==> src/rtl/fifo_rd_stream.sv <==
// fifo_rd_stream: read-side consumer of an async FIFO, in the read clock domain.
// It pops words from the FIFO's rempty/rinc/rdata interface into a two-entry
// output buffer and presents them as a valid/ready stream. Every BURST_LEN-th
// transferred word is tagged with m_last.
//
// Ports:
//   rclk     read-domain clock
//   rrst     asynchronous active-high reset
//   rempty   FIFO empty flag; when low, rdata holds a valid word
//   rdata    FIFO read data at the current read address
//   rinc     pop strobe to the FIFO (pointer advances on the rclk edge)
//   m_valid  output word valid
//   m_ready  downstream accepts the word
//   m_data   output word (head of the buffer)
//   m_last   current word is the final word of a burst
module fifo_rd_stream #(
    parameter int unsigned DSIZE     = 8,
    parameter int unsigned BURST_LEN = 4
) (
    input  logic             rclk,
    input  logic             rrst,
    input  logic             rempty,
    input  logic [DSIZE-1:0] rdata,
    output logic             rinc,
    output logic             m_valid,
    input  logic             m_ready,
    output logic [DSIZE-1:0] m_data,
    output logic             m_last
);

    localparam int unsigned BW = (BURST_LEN > 1) ? $clog2(BURST_LEN) : 1;
    localparam logic [BW-1:0] BEAT_LAST = BW'(BURST_LEN - 1);

    typedef enum logic [1:0] {
        EMPTY = 2'd0,
        ONE   = 2'd1,
        TWO   = 2'd2
    } occ_e;

    occ_e             state_q, state_d;
    logic [DSIZE-1:0] head_q, head_d;
    logic [DSIZE-1:0] tail_q, tail_d;
    logic [BW-1:0]    beat_q, beat_d;
    logic             pop;
    logic             xfer;

    always_ff @(posedge rclk or posedge rrst) begin
        if (rrst) begin
            state_q <= EMPTY;
            head_q  <= '0;
            tail_q  <= '0;
            beat_q  <= '0;
        end else begin
            state_q <= state_d;
            head_q  <= head_d;
            tail_q  <= tail_d;
            beat_q  <= beat_d;
        end
    end

    always_comb begin
        state_d = state_q;
        head_d  = head_q;
        tail_d  = tail_q;
        beat_d  = beat_q;

        // Pop decision uses only registered occupancy and rempty, so m_ready
        // never reaches rinc combinationally.
        rinc    = !rempty && (state_q != TWO) && !rrst;
        m_valid = (state_q != EMPTY);
        m_data  = head_q;
        m_last  = m_valid && (beat_q == BEAT_LAST);
        pop     = rinc;
        xfer    = m_valid && m_ready;

        case (state_q)
            EMPTY: begin
                if (pop) begin
                    head_d  = rdata;
                    state_d = ONE;
                end
            end
            ONE: begin
                if (pop && xfer) begin
                    // Outgoing head is replaced in the same edge: no bubble.
                    head_d = rdata;
                end else if (pop) begin
                    tail_d  = rdata;
                    state_d = TWO;
                end else if (xfer) begin
                    state_d = EMPTY;
                end
            end
            TWO: begin
                if (xfer) begin
                    head_d  = tail_q;
                    state_d = ONE;
                end
            end
            default: state_d = EMPTY;
        endcase

        if (xfer) begin
            beat_d = (beat_q == BEAT_LAST) ? '0 : beat_q + 1'b1;
        end
    end

endmodule

==> config.mk <==
export PLATFORM = asap7
export DESIGN_NAME = fifo_rd_stream
export DESIGN_NICKNAME = d
export VERILOG_FILES = /design/src/rtl/fifo_rd_stream.sv
export SDC_FILE = /design/constraint.sdc
export NUM_CORES = 1
export LEC_CHECK = 0
export BUFFER_PORTS_ARGS = -buffer_cell BUFx2_ASAP7_75t_R
export CELL_PAD_IN_SITES_DETAIL_PLACEMENT = 0
export CELL_PAD_IN_SITES_GLOBAL_PLACEMENT = 2
export CORE_ASPECT_RATIO = 1.75
export CORE_UTILIZATION = 39
export CORNER = BC
export DETAILED_ROUTE_END_ITERATION = 10
export MAX_ROUTING_LAYER = M5
export PLACE_DENSITY = 0.81
export SLEW_MARGIN = 20
export SYNTH_ARGS = -nofsm -noshare
export SYNTH_HDL_FRONTEND = slang
export SYNTH_SLANG_ARGS = --single-unit
==> constraint.sdc <==
# times in ps, capacitances in fF
create_clock -name rclk -period 377 [get_ports rclk]
set_clock_uncertainty 5 [all_clocks]
set_input_delay 0 -clock rclk [delete_from_list [all_inputs] [get_ports rclk]]
set_output_delay 0 -clock rclk [all_outputs]
set_load 1 [all_outputs]
==> results of run 1 <==
layer usage:
layer,up-vias,track usage (%)
M1,499,-
M2,663,10.17
M3,53,12.46
M4,16,1.232
M5,0,2.335
M6,0,-
M7,-,-
through the flow:
step | util, % | total power [mW]
6_report | 54.52 | 0.2994
3_5_place_dp | 48.17 | 0.2361
5_1_grt | 54.52 | 0.3108
2_1_floorplan | - | 0.2168
3_3_place_gp | 48.17 | 0.2352
4_1_cts | 54.52 | 0.3005
power groups by stage:
stage                     registers (mW)  logic [mW]  clock network [mW]
after floorplan                    0.128      0.0893                   0
after global placement             0.131       0.104                   0
after detailed placement           0.131       0.105                   0
after CTS                          0.128       0.123              0.0493
after global routing               0.130       0.130              0.0511
final                              0.128       0.123              0.0487
state kept, by name, summed over array words and instances, names as in the netlist:
register and cells:
state_q 2, tail_q 8, m_data 8, beat_q 2
critical path, stage by stage, from the launching register on:
cell         delay, ps
DFFASRHQNx1         74
OR5x1               85
NAND2x1             21
OA21x2              18
BUFx2               13
cell type report:
type | instances | area, um^2
clock buffer | 4 | 0.3937
fill | 258 | 18.50
inverter | 22 | 0.9914
multi-input combinational | 67 | 6.736
sequential | 20 | 7.582
tap | 62 | 1.808
tie | 20 | 0.8748
timing repair buffer | 52 | 3.791
layout by cell type, fill, tap and decap left out, drive strengths merged:
cell type	instances
NOR2	2
OR3	2
OR4	1
AND2	1
OAI21	1
TIEHI	20
AOI21	1
INV	22
XNOR2	1
NAND2	11
OA21	8
NAND3	1
OR5	1
BUF	56
AND4	8
AO21	18
DFFASRHQN	20
OA211	1
AND3	10
cells by family (layout without fill, tap and decap cells):
group,after synthesis,after routing,synth area share (%)
compound gates,29,29,17.48
xor+xnor,1,1,0.9813
buf+inv,29,78,12.13
flops,20,20,46.39
other cells,1,20,0.2676
simple gates,37,37,22.75
path summary, 6_finish.rpt:
| check | startpoint | end | slack, ps | cells past startpoint |
|---|---|---|---|---|
| max | state_q[0] | tail_q[6] | 143 | 4 |
| max reg2reg | state_q[0] | tail_q[6] | 143 | 4 |
| max in group asynchronous | rrst | m_data[2] | 338 | 3 |
| min | m_ready | state_q[0] | 0.7 | 4 |
| min reg2reg | beat_q[0] | beat_q[0] | 44 | 3 |
| min in group asynchronous | rrst | state_q[1] | 4 | 3 |
==> flow_summary.toml, run 1 <==
[power]
clock_power_share_pct = 16.3
switching_share_pct = 31.27
cellPowerDensity_nw_per_um2 = 13500
max-vdd-ir-drop_v = 0.003833
net_switching_power_mw = 0.09363
internal_power_mw = 0.2058
power_frac_seq_pct = 42.8
cellLeakagePower_nw = 10.26
comb_power_share_pct = 40.9

[placed_design]
placed_cells_incl_taps = 213
dp_slack_ps = 162.3
detailed_place.area_um2 = 19.60
post_detail_place_hpwl_um = 217.2
gp_weighted_congestion = 0.5150
number_of_input_and_output_port_buffers_inserted = 22

[global_route]
globalRouteTotalUtil_pct = 7.067
global_route_wire_length_before_repair_um = 522
global_route_overflow = 0
largest_net_degree_at_the_start_of_global_routing = 21
grt_pass1_vias = 1256

[route]
wl_m2_um = 107
m3_wirelength_um = 159
vias_per_cell = 4.984
drt-initial-drc-count = 10
detail_route.first_pass.iterations = 2
topRoutingLayerUsed = "M5"
detailroute.via_count = 1231
totalWireLength_um = 295
wl_m4_um = 15
drc = 0
wl_per_cell_um = 1.194
ant_nets = 0

[synth]
number_of_flip_flops_and_latches_in_the_synthesized_netlist = 20
synth.yosys.warnings = 1
synthTopCellsByArea = "DFFASRHQNx1 46%, INVx1 5.6%, AND3x1 5.4%"
synth_flop_cell = "DFFASRHQNx1"
synthesis.instances = 117
synth_cell_type_count = 24
ys_async_sr_fraction_pct = 100.0
synth_area_per_cell_um2 = 0.1397
synth_common_cells = "21 x INVx1, 20 x DFFASRHQNx1, 10 x AND3x1, 10 x AO21x1, 9 x NAND2x1"
post-synth-top-count-cell = "INVx1"
synth.yosys.seq_area_share_pct = 46.39
netlist.top_cell.by_area = "DFFASRHQNx1"
netlist.area_leader.share_pct = 46.39
mappedNetlistArea_um2 = 16.34

[timing]
max_slew.worst_pin.slew_ps = 121.9
finalHoldWorstSlack_ps = 0.7180
min_period_over_period_pct = 62.13
grt_setup_unrepaired = "no"
clock.fmax_mhz = 4269
final_critical_path_setup_slack_ps = 142.8
tns_ps = 0
timing.slew.headroom_pct = 61.90
finalSetupViolCount = 0
post-route-min-period_ps = 234.2
finalHoldViolations = 0
slew_viol_final = 0

[cts]
cts.hold.buffers_added = 30
cts_sinks = 20
post-cts-setup-buffer-count = 0
cts-htree-levels = 1
clock_latency_ps = 35
cts_inserted_buffers = 3
max-clock-path-buffers = 2
clock-root-buffer = "BUFx2"
cts.clk_slew.worst_paths_ps = 27
clock_tree_from_tritoncts = "built"
post_cts.resized_instances = 0

[layout]
final_layout_size_suffix_gt1_share_pct = 42.70
instances_no_fill = 247
layout-area-overhead-vs-synth_pct = 35.68
final_nets = 198
n_antenna_cell = 0
layout.cell_area.non_filler_um2 = 22.18

[floorplan]
dieHeight_um = 10.56
start_util_pct = 40.18
die_width_um = 6.893
core.rowCount = 31
floorplan.io_pins = 23
design.die.area_um2 = 72.81
placeableCoreArea_um2 = 40.68

[setup_path]
worst_ep_required_time_ps = 395
critical_path_arrival_ps = 252
timing.critical_path.from_type = "flop"
path_max_fanout = 17
crit_path_end_kind = "flop"
setup.worst_path.class = "flop to flop"

[worst_hold_path]
worstHoldPathType = "input port to flop"

[run_status]
status = "complete, no violations"

[run]
cap_violations = 0
No activity file was read; power rests on OpenSTA's default activity.
==> run 2: changes to the inputs <==
--- a/config.mk
+++ b/config.mk
@@ -9,11 +9,11 @@
 export CELL_PAD_IN_SITES_DETAIL_PLACEMENT = 0
 export CELL_PAD_IN_SITES_GLOBAL_PLACEMENT = 2
 export CORE_ASPECT_RATIO = 1.75
-export CORE_UTILIZATION = 39
+export CORE_UTILIZATION = 36
 export CORNER = BC
 export DETAILED_ROUTE_END_ITERATION = 10
 export MAX_ROUTING_LAYER = M5
-export PLACE_DENSITY = 0.81
+export PLACE_DENSITY = 0.75
 export SLEW_MARGIN = 20
 export SYNTH_ARGS = -nofsm -noshare
 export SYNTH_HDL_FRONTEND = slang
==> constraint.sdc (replaced) <==
# times in ps, capacitances in fF
create_clock -name rclk -period 220 [get_ports rclk]
set_clock_uncertainty 5 [all_clocks]
set_input_delay 0 -clock rclk [delete_from_list [all_inputs] [get_ports rclk]]
set_output_delay 0 -clock rclk [all_outputs]
set_load 1 [all_outputs]
==> run 2 against run 1 <==
Flip-flop and latch count did not move; maximum frequency rose by 16%; wire length rose by 8.8%; sequential share of layout area fell by 0.44 points; via count rose by 2.6%; cell area rose by 1.3%; hold slack improved by 1.2 ps; die area rose by 6.3%; critical path depth rose by 2; largest power group unchanged.
==> flow_summary.toml, run 2 (synthesized netlist as in run 1, its figures left out) <==
[run_status]
status = "complete, no violations"

[setup_path]
timing.critical_path.from_type = "flop"
critical_path_arrival_ps = 218
sequence_of_cells_on_the_critical_path = "BUFx3, OR5x1, BUFx3, NAND2x1, OA21x2, BUFx2"
path_buf_inv = 3
critPathMaxStageDelay_ps = 61
setup.worst_path.class = "flop to flop"
cpMaxStageDelayCell = "DFFASRHQNx1"
crit_path_end_kind = "flop"
worst_reg2reg_startpoint = "state_q[0]"
crit_family = "buffers and inverters"
crit_path_frequent_cell = "BUFx3"
r2r.worst_path.cells = 6
worstReg2RegEnd = "tail_q[6]"
worst-r2r-setup-slack_ps = 19
path_max_fanout = 11
worst_ep_required_time_ps = 237

[timing]
clock.fmax_mhz = 4964
finalHoldWorstSlack_ps = 1.940
grt_setup_unrepaired = "no"
timing.slew.headroom_pct = 61.87
min_period_over_period_pct = 91.56
final_critical_path_setup_slack_ps = 18.56
post-route-min-period_ps = 201.4
finalSetupViolCount = 0
slew_viol_final = 0
tns_ps = 0
finalHoldViolations = 0
max_slew.worst_pin.slew_ps = 122.0

[route]
detail_route.first_pass.iterations = 2
drc = 0
vias_per_cell = 4.992
ant_nets = 0
wl_per_cell_um = 1.269
totalWireLength_um = 321
drt-initial-drc-count = 12
detailroute.via_count = 1263

[floorplan]
floorplan.io_pins = 23
dieHeight_um = 10.91
core.rowCount = 32
die_width_um = 7.093
placeableCoreArea_um2 = 43.39
start_util_pct = 37.67
design.die.area_um2 = 77.41

[cts]
post_cts.resized_instances = 0
clock_latency_ps = 33
cts_sinks = 20
clock_tree_from_tritoncts = "built"
clock-root-buffer = "BUFx2"
max-clock-path-buffers = 2
cts.clk_slew.worst_paths_ps = 23
cts_inserted_buffers = 3
cts-htree-levels = 1

[layout]
layout.core_utilization_pct = 51.78
layout-area-overhead-vs-synth_pct = 37.47
layout_common_cells = "57 x BUFx2, 21 x INVx1, 20 x DFFASRHQNx1, 20 x TIEHIx1"
layout.cell_area.non_filler_um2 = 22.47
final_nets = 203
final_layout_size_suffix_gt1_share_pct = 43.92
instances_no_fill = 253
n_antenna_cell = 0
final_common_cell = "BUFx2"

[placed_design]
gp_weighted_congestion = 0.5411
placed_cells_incl_taps = 218
post_detail_place_hpwl_um = 247.2
dp_slack_ps = 30.48
number_of_input_and_output_port_buffers_inserted = 22
detailed_place.area_um2 = 19.92

[worst_hold_path]
worst_hold_path.endpoint = "m_data[1]"
worstHoldPathType = "input port to flop"
worst_hold_path.num_cells = 4
worst_hold_startpoint = "rdata[1]"

[power]
cellPowerDensity_nw_per_um2 = 21970
design_power_total_mw = 0.4935
cellLeakagePower_nw = 10.56
max-vdd-ir-drop_v = 0.005792

[global_route]
largest_net_degree_at_the_start_of_global_routing = 21
grt_pass1_vias = 1293
global_route_wire_length_before_repair_um = 538
global_route_overflow = 0
globalRouteTotalUtil_pct = 6.923

[run]
cap_violations = 0
## run 2: power by group
group / switching (mW) / internal [mW]
clock network: 0.0397 / 0.0187
registers: 0.0280 / 0.190
logic: 0.0908 / 0.126
## run 2: what timing repair did
item,in CTS,in global routing
setup buffers,0,0
endpoints found under the hold margin,40,0
setup endpoints to repair,0,0
hold buffers,32,0
## run 2: how the worst max path moves through the flow
stage          startpoint   endpoint  cells past startpoint
2_1_floorplan  state_q[0]  tail_q[0]                      6
4_1_cts        state_q[0]  tail_q[6]                      6
5_1_grt        state_q[0]  tail_q[3]                      6
3_5_place_dp   state_q[1]  m_data[5]                      4
3_3_place_gp   state_q[1]  m_data[0]                      4
6_report       state_q[0]  tail_q[6]                      6
## run 2: per-layer routing
metal	wire length (um)	track usage (%)	share of wire [%]	up-vias
M7	0	-	0	-
M6	0	-	0	0
M1	-	-	-	508
M2	107	9.995	33	687
M3	178	12.05	55	54
M4	22	1.359	6.9	14
M5	12	2.142	3.7	0
## run 2: cell type report
| cell class | count | area, um^2 |
|---|---|---|
| fill | 269 | 20.92 |
| tie | 20 | 0.8748 |
| tap | 64 | 1.866 |
| clock buffer | 3 | 0.2187 |
| timing repair buffer | 57 | 4.199 |
| sequential | 20 | 7.582 |
| inverter | 22 | 0.9914 |
| multi-input combinational | 67 | 6.736 |
## run 2: worst register-to-register path: cells and delay by family, from the launching register on
kind	cells	stage delay, ps
compound gates	1	17
flops	1	61
simple gates	2	45
buf+inv	3	63
